<file path="src/rtl/cur_mb_fetch_if.sv">
// Memory read bus and pixel stream between the current-frame fetcher (master)
// and its memory / ME engine (slave).
interface cur_mb_fetch_if #(
    parameter int ADDR_W = 32
);
    logic              mem_rd_en;
    logic [ADDR_W-1:0] mem_addr;
    logic [31:0]       mem_rd_data;
    logic              pix_valid;
    logic              pix_ready;
    logic [31:0]       pix_data;
    logic              pix_last;

    modport master (
        output mem_rd_en, mem_addr, pix_valid, pix_data, pix_last,
        input  mem_rd_data, pix_ready
    );

    modport slave (
        input  mem_rd_en, mem_addr, pix_valid, pix_data, pix_last,
        output mem_rd_data, pix_ready
    );
endinterface

</file>
<file path="src/rtl/cur_mb_fetch.sv">
// Current-frame macroblock fetcher: raster MB walk, 64 word reads per MB, 4-deep return FIFO.
// Define CUR_FRAME_WRAP_EN to restart at MB (0,0) after the last MB instead of going idle.
//
// state     | meaning
// IDLE      | waiting for start
// FETCH     | issuing the 64 word reads of the current MB
// DRAIN     | all reads issued, streaming out until the last word handshakes
// WAIT_DONE | waiting for mb_done from the ME engine
module cur_mb_fetch #(
    parameter int              FRAME_W   = 256,
    parameter int              FRAME_H   = 128,
    parameter longint unsigned BASE_ADDR = 0,
    parameter int              ADDR_W    = 32
) (
    input  logic                  clk,
    input  logic                  rst,
    input  logic                  start,
    cur_mb_fetch_if.master        bus,
    output logic [7:0]            mb_x,
    output logic [7:0]            mb_y,
    input  logic                  mb_done,
    output logic                  busy,
    output logic                  frame_done
);
    localparam int MB_COLS = FRAME_W / 16;
    localparam int MB_ROWS = FRAME_H / 16;

    typedef enum logic [1:0] {IDLE, FETCH, DRAIN, WAIT_DONE} state_t;

    state_t            state;
    logic              rd_en_q;
    logic [ADDR_W-1:0] addr_q;
    logic [5:0]        issue_idx;
    logic              rd_pending;
    logic [31:0]       fifo_mem [4];
    logic [1:0]        wr_ptr;
    logic [1:0]        rd_ptr;
    logic [2:0]        fifo_count;
    logic [5:0]        out_idx;
    logic              pix_valid;
    logic              pop;
    logic              can_issue;
    logic              last_col;
    logic              last_mb;
    logic [7:0]        nx_x;
    logic [7:0]        nx_y;

    function automatic logic [ADDR_W-1:0] word_addr(input logic [7:0] bx, input logic [7:0] by,
                                                     input logic [5:0] k);
        logic [ADDR_W-1:0] line;
        line = ADDR_W'(by) * ADDR_W'(16) + ADDR_W'(k[5:2]);
        return ADDR_W'(BASE_ADDR) + line * ADDR_W'(FRAME_W) + ADDR_W'(bx) * ADDR_W'(16)
               + ADDR_W'({k[1:0], 2'b00});
    endfunction

    assign pix_valid = (fifo_count != 3'd0);
    assign pop       = pix_valid && bus.pix_ready;
    // Count the read on the bus now plus the one whose data lands this cycle.
    assign can_issue = (fifo_count + 3'(rd_en_q) + 3'(rd_pending)) < 3'd4;
    assign last_col  = (mb_x == 8'(MB_COLS - 1));
    assign last_mb   = last_col && (mb_y == 8'(MB_ROWS - 1));
    assign nx_x      = last_col ? 8'd0 : mb_x + 8'd1;
    assign nx_y      = last_col ? mb_y + 8'd1 : mb_y;

    assign bus.mem_rd_en = rd_en_q;
    assign bus.mem_addr  = addr_q;
    assign bus.pix_valid = pix_valid;
    assign bus.pix_data  = fifo_mem[rd_ptr];
    assign bus.pix_last  = pix_valid && (out_idx == 6'd63);

    always_ff @(posedge clk or posedge rst) begin
        if (rst) begin
            state      <= IDLE;
            rd_en_q    <= 1'b0;
            addr_q     <= '0;
            issue_idx  <= '0;
            mb_x       <= '0;
            mb_y       <= '0;
            busy       <= 1'b0;
            frame_done <= 1'b0;
        end else begin
            rd_en_q    <= 1'b0;
            frame_done <= 1'b0;
            case (state)
                IDLE: begin
                    if (start) begin
                        mb_x      <= '0;
                        mb_y      <= '0;
                        busy      <= 1'b1;
                        rd_en_q   <= 1'b1;
                        addr_q    <= word_addr(8'd0, 8'd0, 6'd0);
                        issue_idx <= 6'd1;
                        state     <= FETCH;
                    end
                end
                FETCH: begin
                    if (can_issue) begin
                        rd_en_q   <= 1'b1;
                        addr_q    <= word_addr(mb_x, mb_y, issue_idx);
                        issue_idx <= issue_idx + 6'd1;
                        if (issue_idx == 6'd63) state <= DRAIN;
                    end
                end
                DRAIN: begin
                    if (pop && out_idx == 6'd63) state <= WAIT_DONE;
                end
                WAIT_DONE: begin
                    if (mb_done) begin
                        frame_done <= last_mb;
                        if (last_mb) begin
`ifdef CUR_FRAME_WRAP_EN
                            mb_x      <= '0;
                            mb_y      <= '0;
                            rd_en_q   <= 1'b1;
                            addr_q    <= word_addr(8'd0, 8'd0, 6'd0);
                            issue_idx <= 6'd1;
                            state     <= FETCH;
`else
                            busy  <= 1'b0;
                            state <= IDLE;
`endif
                        end else begin
                            mb_x      <= nx_x;
                            mb_y      <= nx_y;
                            rd_en_q   <= 1'b1;
                            addr_q    <= word_addr(nx_x, nx_y, 6'd0);
                            issue_idx <= 6'd1;
                            state     <= FETCH;
                        end
                    end
                end
                default: state <= IDLE;
            endcase
        end
    end

    // Return FIFO; read data is captured the cycle after its strobe.
    always_ff @(posedge clk or posedge rst) begin
        if (rst) begin
            rd_pending <= 1'b0;
            wr_ptr     <= '0;
            rd_ptr     <= '0;
            fifo_count <= '0;
            out_idx    <= '0;
            for (int i = 0; i < 4; i++) fifo_mem[i] <= '0;
        end else begin
            rd_pending <= rd_en_q;
            if (rd_pending) begin
                fifo_mem[wr_ptr] <= bus.mem_rd_data;
                wr_ptr           <= wr_ptr + 2'd1;
            end
            if (pop) begin
                rd_ptr  <= rd_ptr + 2'd1;
                out_idx <= out_idx + 6'd1;
            end
            fifo_count <= fifo_count + 3'(rd_pending) - 3'(pop);
        end
    end
endmodule
</file>
<file path="src/flat_wrapper.sv">
// flat-port wrapper written by rule: the top's interface ports become plain ports
module cur_mb_fetch_flat 
#(
    parameter int              FRAME_W   = 256,
    parameter int              FRAME_H   = 128,
    parameter longint unsigned BASE_ADDR = 0,
    parameter int              ADDR_W    = 32
)
  (clk, rst, start, mb_x, mb_y, mb_done, busy, frame_done, bus_mem_rd_en, bus_mem_addr, bus_pix_valid, bus_pix_data, bus_pix_last, bus_mem_rd_data, bus_pix_ready);
  cur_mb_fetch_if #(.ADDR_W(ADDR_W)) bus_i ();
  input  logic clk;
  input  logic rst;
  input  logic start;
  output logic [7:0] mb_x;
  output logic [7:0] mb_y;
  input  logic mb_done;
  output logic busy;
  output logic frame_done;
  output wire logic [$bits(bus_i.mem_rd_en)-1:0] bus_mem_rd_en;
  output wire logic [$bits(bus_i.mem_addr)-1:0] bus_mem_addr;
  output wire logic [$bits(bus_i.pix_valid)-1:0] bus_pix_valid;
  output wire logic [$bits(bus_i.pix_data)-1:0] bus_pix_data;
  output wire logic [$bits(bus_i.pix_last)-1:0] bus_pix_last;
  input wire logic [$bits(bus_i.mem_rd_data)-1:0] bus_mem_rd_data;
  input wire logic [$bits(bus_i.pix_ready)-1:0] bus_pix_ready;
  assign bus_mem_rd_en = bus_i.mem_rd_en;
  assign bus_mem_addr = bus_i.mem_addr;
  assign bus_pix_valid = bus_i.pix_valid;
  assign bus_pix_data = bus_i.pix_data;
  assign bus_pix_last = bus_i.pix_last;
  assign bus_i.mem_rd_data = bus_mem_rd_data;
  assign bus_i.pix_ready = bus_pix_ready;
  cur_mb_fetch #(.FRAME_W(FRAME_W), .FRAME_H(FRAME_H), .BASE_ADDR(BASE_ADDR), .ADDR_W(ADDR_W)) u_core (.clk(clk), .rst(rst), .start(start), .bus(bus_i), .mb_x(mb_x), .mb_y(mb_y), .mb_done(mb_done), .busy(busy), .frame_done(frame_done));
endmodule
</file>
<file path="config.mk">
export PLATFORM = ihp-sg13g2
export DESIGN_NAME = cur_mb_fetch_flat
export DESIGN_NICKNAME = d
export VERILOG_FILES = /design/src/rtl/cur_mb_fetch_if.sv /design/src/rtl/cur_mb_fetch.sv /design/src/flat_wrapper.sv
export SDC_FILE = /design/constraint.sdc
export NUM_CORES = 1
export LEC_CHECK = 0
export BUFFER_PORTS_ARGS = -buffer_cell sg13g2_buf_2
export CAP_MARGIN = 20
export CORE_MARGIN = 20
export CORE_UTILIZATION = 52
export DETAILED_ROUTE_END_ITERATION = 10
export PLACE_DENSITY = 0.87
export SYNTH_ARGS = -nofsm -noshare
export SYNTH_HDL_FRONTEND = slang
export SYNTH_SLANG_ARGS = --single-unit
</file>
<file path="constraint.sdc">
create_clock -name clk -period 3.71 [get_ports clk]
set_clock_uncertainty 0.05 [all_clocks]
set_input_delay 0.371 -clock clk [delete_from_list [all_inputs] [get_ports clk]]
set_output_delay 0.371 -clock clk [all_outputs]
set_load 0.005 [all_outputs]
</file>
==> results of run 1 <==
## metrics by stage
step	std cells	hold slack, ns	worst slack (ns)	util (%)
global placement	839	0.1857	1.847	57.67
finish	892	0.1435	1.461	62.77
detailed placement	839	0.1982	1.732	57.67
floorplan	719	0.1705	1.460	-
CTS	892	0.1261	1.399	62.77
global route	892	0.1344	1.346	62.77
## final cells by class
cell class,instances,area [um^2]
Clock inverter,4,21.77
Clock buffer,49,1504
Multi-Input combinational cell,434,6272
Inverter,13,74.39
Fill cell,1357,11120
Sequential cell,188,9210
Tie cell,13,94.35
Timing Repair Buffer,191,1582
## worst max-delay path by stage
| stage | to | slack, ns |
|---|---|---|
| after floorplan | u_core.bus.mem_addr[10] | 1.46 |
| after global placement | bus_pix_data[30] | 1.85 |
| after detailed placement | u_core.bus.mem_addr[14] | 1.73 |
| after CTS | bus_pix_data[17] | 1.40 |
| after global routing | bus_pix_data[15] | 1.35 |
| final | bus_pix_data[30] | 1.46 |
## cells in the mapped netlist, drive strengths merged
master  number  area [um^2]
or3          2        25.40
nor3        15        150.6
nand2b       5        45.36
a221oi       3        43.55
nand4        7        76.20
nor2b        8        72.58
and4         4        58.06
mux4        32         1219
a21o         4        50.80
tielo        1        7.258
nand2       51        370.1
dfrbpq     188         9210
inv         13        72.58
mux2       137         2486
o21ai       54        489.9
and2        10        90.72
or4          2        29.03
and3         4        50.80
xnor2       18        261.3
nor4         1        10.89
nand3b       4        50.80
nand3       12        108.9
xor2         8        116.1
a21oi       19        172.4
or2          4        36.29
buf         71        602.4
nor2        21        159.7
a22oi        9        97.64
## power by group
part / switching [uW] / internal (uW)
logic: 844 / 1140
clock network: 616 / 1280
registers: 278 / 3570
total: 1740 / 6000
## kinds of logic (layout without fill, tap and decap cells)
| logic type | Yosys count | count (layout) | synth area share [%] |
|---|---|---|---|
| compound gates | 89 | 89 | 5.285 |
| buf+inv | 84 | 257 | 4.176 |
| simple gates | 150 | 150 | 8.261 |
| mux | 169 | 169 | 22.92 |
| flops | 188 | 188 | 56.98 |
| other cells | 1 | 13 | 0.04490 |
| xor+xnor | 26 | 26 | 2.335 |
## routing by layer
layer   track usage, %  vias up  share of wire (%)
Metal2           21.80     2880                 54
Metal5               0        -              0.037
Metal3           13.08      166                 43
Metal1               -     3054                  -
Metal4         0.09339        4                3.0
## registers in the layout, indices dropped and copies added, names as in the netlist
name / flops
u_core.fifo_mem: 128
u_core.bus.mem_addr: 19
u_core.mb_x: 8
u_core.mb_y: 8
u_core.issue_idx: 6
u_core.out_idx: 6
u_core.fifo_count: 3
u_core.rd_ptr: 2
u_core.state: 2
u_core.wr_ptr: 2
u_core.bus.mem_rd_en: 1
u_core.busy: 1
u_core.frame_done: 1
u_core.rd_pending: 1
==> flow_metrics.py, run 1 <==
metrics = {
    "outcome": {
        "outcome": "finished with violations",
        "violations": "max-fanout violations",
    },
    "timing": {
        "worstMarginPinSlew_ns": 0.5104,
        "drv_fanout": 1,
        "setup_viol": 0,
        "min_period_ns": 2.249,
        "slew-limit-headroom_pct": 79.65,
        "fmax_mhz": 444.7,
        "rsz0062_at_grt": "false",
        "layout_worst_path_cycle_share_pct": 60.61,
        "tns_ns": 0,
        "slew_viol_final": 0,
        "finalHoldViolCount": 0,
    },
    "placement": {
        "dpl_cell_area_um2": 17230,
        "gp_congestion": 0.5370,
        "port_buffers": 108,
        "dp_hpwl_um": 22150,
    },
    "floorplanning": {
        "start_util_pct": 54.09,
        "die_h_um": 216.3,
        "die_x_um": 216.3,
        "tap_cells": 0,
        "coreArea_um2": 29880,
        "ioPinCount": 122,
        "die_area_um2": 46790,
        "row_count": 45,
    },
    "worst_setup_path": {
        "cp_max_fo": 8,
        "crit_type": "flop to output port",
        "crit_top_cell": "buf_1",
        "rr_worst_depth": 9,
        "crit_buf_inv": 3,
        "arrival_ns": 1.83,
        "reg2reg_from": "u_core.mb_x[2]",
        "slowest_stage": "buf_1",
        "worstPathRequired_ns": 3.29,
        "ff2ff_setup_slack_ns": 1.67,
        "crit_cells": 4,
        "r2r_end": "u_core.bus.mem_addr[14]",
        "worst_setup_path_start_kind": "flop",
        "slowest_delay_ns": 0.42,
        "path_delay_family": "buffers and inverters",
        "path_cells": "buf_1, buf_1, mux4_1, buf_2",
        "critPathCaptureType": "output port",
        "crit_start": "u_core.rd_ptr[0]",
    },
    "global_routing": {
        "grt_use_total_pct": 8.498,
        "antenna_found_initial": 0,
        "grt_first_pass_wirelength_um": 46450,
        "overflow": 0,
        "grt_max_degree": 17,
        "grt_pass1_vias": 6548,
    },
    "drt": {
        "dr.pass1.iters": 4,
        "ant_nets": 0,
        "wl_per_cell_um": 33.56,
        "drtIter0Drc": 368,
        "wl_metal2_um": 16260,
        "via_count": 6104,
        "wl_metal3_um": 12750,
        "wl_um": 29930,
        "drc_errors": 0,
        "viasPerCell": 6.843,
        "wl_metal4_um": 908,
    },
    "clock_tree": {
        "cts_tree": "built",
        "cts-root-buf": "buf_8",
        "cts_setup_buffers": 0,
        "clock_sinks": 188,
        "post_cts_resized": 0,
        "cts.htree.levels": 5,
        "path_clk_slew_ns": 0.03,
        "worstSkewPairLatency_ns": 0.37,
        "cts_buffers": 49,
        "cts_hold_buf": 0,
        "clk_path_buf_depth": 3,
    },
    "yosys": {
        "yosys_warnings": 1,
        "synth_area_um2": 16160,
        "ys_ff_latch": 188,
        "synthCells": 707,
        "avgSynthCellArea_um2": 22.86,
        "synthDistinctLibCells": 34,
        "ys_seq_area_share_pct": 56.98,
    },
    "min_path": {
        "min-delay-start": "mb_done",
        "hold_depth": 2,
        "holdCritPathClass": "input pin to flop",
        "min_to": "u_core.state[1]",
    },
    "layout": {
        "area_growth_pct": 16.05,
        "stdcell_area_um2": 18760,
        "drive_above_1_share_pct": 18.27,
        "nets": 927,
        "n_antenna_cell": 0,
        "mostFrequentLayoutCell": "dfrbpq_1",
        "layout_common_cells": "dfrbpq_1 (188), mux2_1 (137), buf_2 (108), buf_1 (83), o21ai_1 (54)",
    },
    "power": {
        "p_leak_uw": 0.8468,
        "power_density_nw_per_um2": 412.3,
        "finalPower_uw": 7735,
        "ir_drop_v": 0.006840,
    },
    "flow_run": {
        "cap_violations": 0,
    },
}
(Power assumes the default switching activity.)
==> run 2: changes to the inputs <==
==> constraint.sdc (replaced) <==
create_clock -name clk -period 2 [get_ports clk]
set_clock_uncertainty 0.05 [all_clocks]
set_input_delay 0.2 -clock clk [delete_from_list [all_inputs] [get_ports clk]]
set_output_delay 0.2 -clock clk [all_outputs]
set_load 0.005 [all_outputs]
==> flow_metrics.py, run 2 (same netlist as run 1, synthesis figures left out) <==
metrics = {
    "outcome": {
        "outcome": "finished with violations",
        "violations": "max-fanout violations",
    },
    "layout": {
        "area_growth_pct": 20.04,
        "mostFrequentLayoutCell": "dfrbpq_1",
        "n_antenna_cell": 0,
        "drive_above_1_share_pct": 18.42,
        "regMostFlops": "u_core.fifo_mem",
        "nets": 969,
        "largest_reg_flops": 128,
        "fin_util_pct": 64.93,
        "layout_common_cells": "dfrbpq_1 (188), mux2_1 (137), buf_2 (115), buf_1 (83), o21ai_1 (54)",
    },
    "timing": {
        "min_period_ns": 1.806,
        "tns_ns": 0,
        "drv_fanout": 1,
        "setup_viol": 0,
        "rsz0062_at_grt": "false",
        "slew-limit-headroom_pct": 81.36,
        "whs_ns": 0.03266,
        "layout_worst_path_cycle_share_pct": 90.29,
        "fmax_mhz": 553.8,
        "setup_slack_ns": 0.1942,
        "worstMarginPinSlew_ns": 0.4674,
        "finalHoldViolCount": 0,
        "slew_viol_final": 0,
    },
    "worst_setup_path": {
        "cp_max_fo": 8,
        "crit_type": "flop to flop",
        "ff2ff_setup_slack_ns": 0.19,
        "worst_setup_path_start_kind": "flop",
        "worstPathRequired_ns": 2.19,
        "arrival_ns": 2.00,
        "critPathCaptureType": "flop",
    },
    "drt": {
        "ant_nets": 0,
        "via_count": 6208,
        "wl_per_cell_um": 31.88,
        "drc_errors": 0,
        "drtIter0Drc": 274,
        "viasPerCell": 6.647,
        "dr.pass1.iters": 4,
        "wl_um": 29770,
    },
    "floorplanning": {
        "tap_cells": 0,
        "coreArea_um2": 29880,
        "die_h_um": 216.3,
        "start_util_pct": 54.09,
        "die_area_um2": 46790,
        "ioPinCount": 122,
        "die_x_um": 216.3,
        "row_count": 45,
    },
    "global_routing": {
        "grt_max_degree": 17,
        "overflow": 0,
        "grt_use_total_pct": 8.461,
        "grt_first_pass_wirelength_um": 46960,
        "antenna_found_initial": 0,
        "grt_pass1_vias": 6600,
    },
    "clock_tree": {
        "path_clk_slew_ns": 0.03,
        "cts.htree.levels": 5,
        "clk_path_buf_depth": 3,
        "worstSkewPairLatency_ns": 0.37,
        "cts_buffers": 49,
        "cts-root-buf": "buf_8",
        "cts_tree": "built",
        "cts_setup_buffers": 0,
        "clock_sinks": 188,
    },
    "power": {
        "p_comb_share_pct": 26.2,
        "p_sw_uw": 3217,
        "power_density_nw_per_um2": 743.1,
        "p_seq_share_pct": 49.4,
        "p_leak_uw": 0.8283,
        "netSwitchingFraction_pct": 22.31,
        "internal-power_uw": 11200,
        "clock_power_share_pct": 24.4,
        "ir_drop_v": 0.009234,
    },
    "flow_run": {
        "cap_violations": 0,
    },
    "placement": {
        "post-place-ws_ns": 0.2614,
        "port_buffers": 108,
        "dp_hpwl_um": 21420,
        "gp_congestion": 0.5153,
    },
    "min_path": {
        "holdCritPathClass": "input pin to flop",
    },
}
run 2: cell types whose count changed in the layout (fill, tap and decap cells not counted), sizes merged:
cell	before	now
dlygate4sd3	0	33
buf	240	249
run 2: worst max-delay path: stages, from the launching register on:
cell	delay, ns
dfrbpq_1	0.25
nand4_1	0.28
nor2_2	0.20
a21oi_1	0.27
nor3_2	0.24
buf_2	0.19
buf_8	0.10
o21ai_1	0.06
o21ai_1	0.04
run 2: power by group through the flow:
| stage | Combinational [uW] | Sequential, uW | Clock [uW] |
|---|---|---|---|
| floorplan | 2850 | 6910 | 0 |
| global placement | 3660 | 7120 | 0 |
| detailed placement | 3700 | 7170 | 0 |
| CTS | 3800 | 7130 | 3550 |
| global route | 4080 | 7220 | 3700 |
| finish | 3770 | 7130 | 3520 |
run 2: metrics by stage:
step                power [uW]  area [um^2]  cells
CTS                      14480        19390    933
finish                   14420        19400    934
global placement         10780        17340    848
global route             15000        19400    934
floorplan                 9755        16260    719
detailed placement       10870        17340    848
run 2: final cells by class:
class	instances	area (um^2)
timing repair buffer	233	2223
sequential	188	9210
tie	13	94.35
clock inverter	4	21.77
clock buffer	49	1504
inverter	13	78.02
fill	1272	10480
multi-input combinational	434	6272
run 2: final timing paths:
kind	from	cells past startpoint	endpoint
max	u_core.mb_x[2]	8	u_core.issue_idx[2]
min	start	3	u_core.state[0]
max reg2reg	u_core.mb_x[2]	8	u_core.issue_idx[2]
min reg2reg	u_core.bus.mem_rd_en	0	u_core.rd_pending
max in group asynchronous	rst	5	u_core.mb_x[7]
min in group asynchronous	rst	3	u_core.fifo_mem[71]
run 2: timing repair:
action / in CTS / in global routing
gates resized for setup: 0 / 0
setup endpoints to repair: 0 / 0
endpoints found under the hold margin: 115 / 4
hold buffers: 32 / 1
run 2: per-layer routing:
metal	wire (um)	track usage, %	part of all wire (%)	up-vias
Metal2	16290	21.68	55	2929
Metal1	-	-	-	3133
Metal5	28	0	0.094	-
Metal3	12780	13.08	43	141
Metal4	676	0.03736	2.3	5
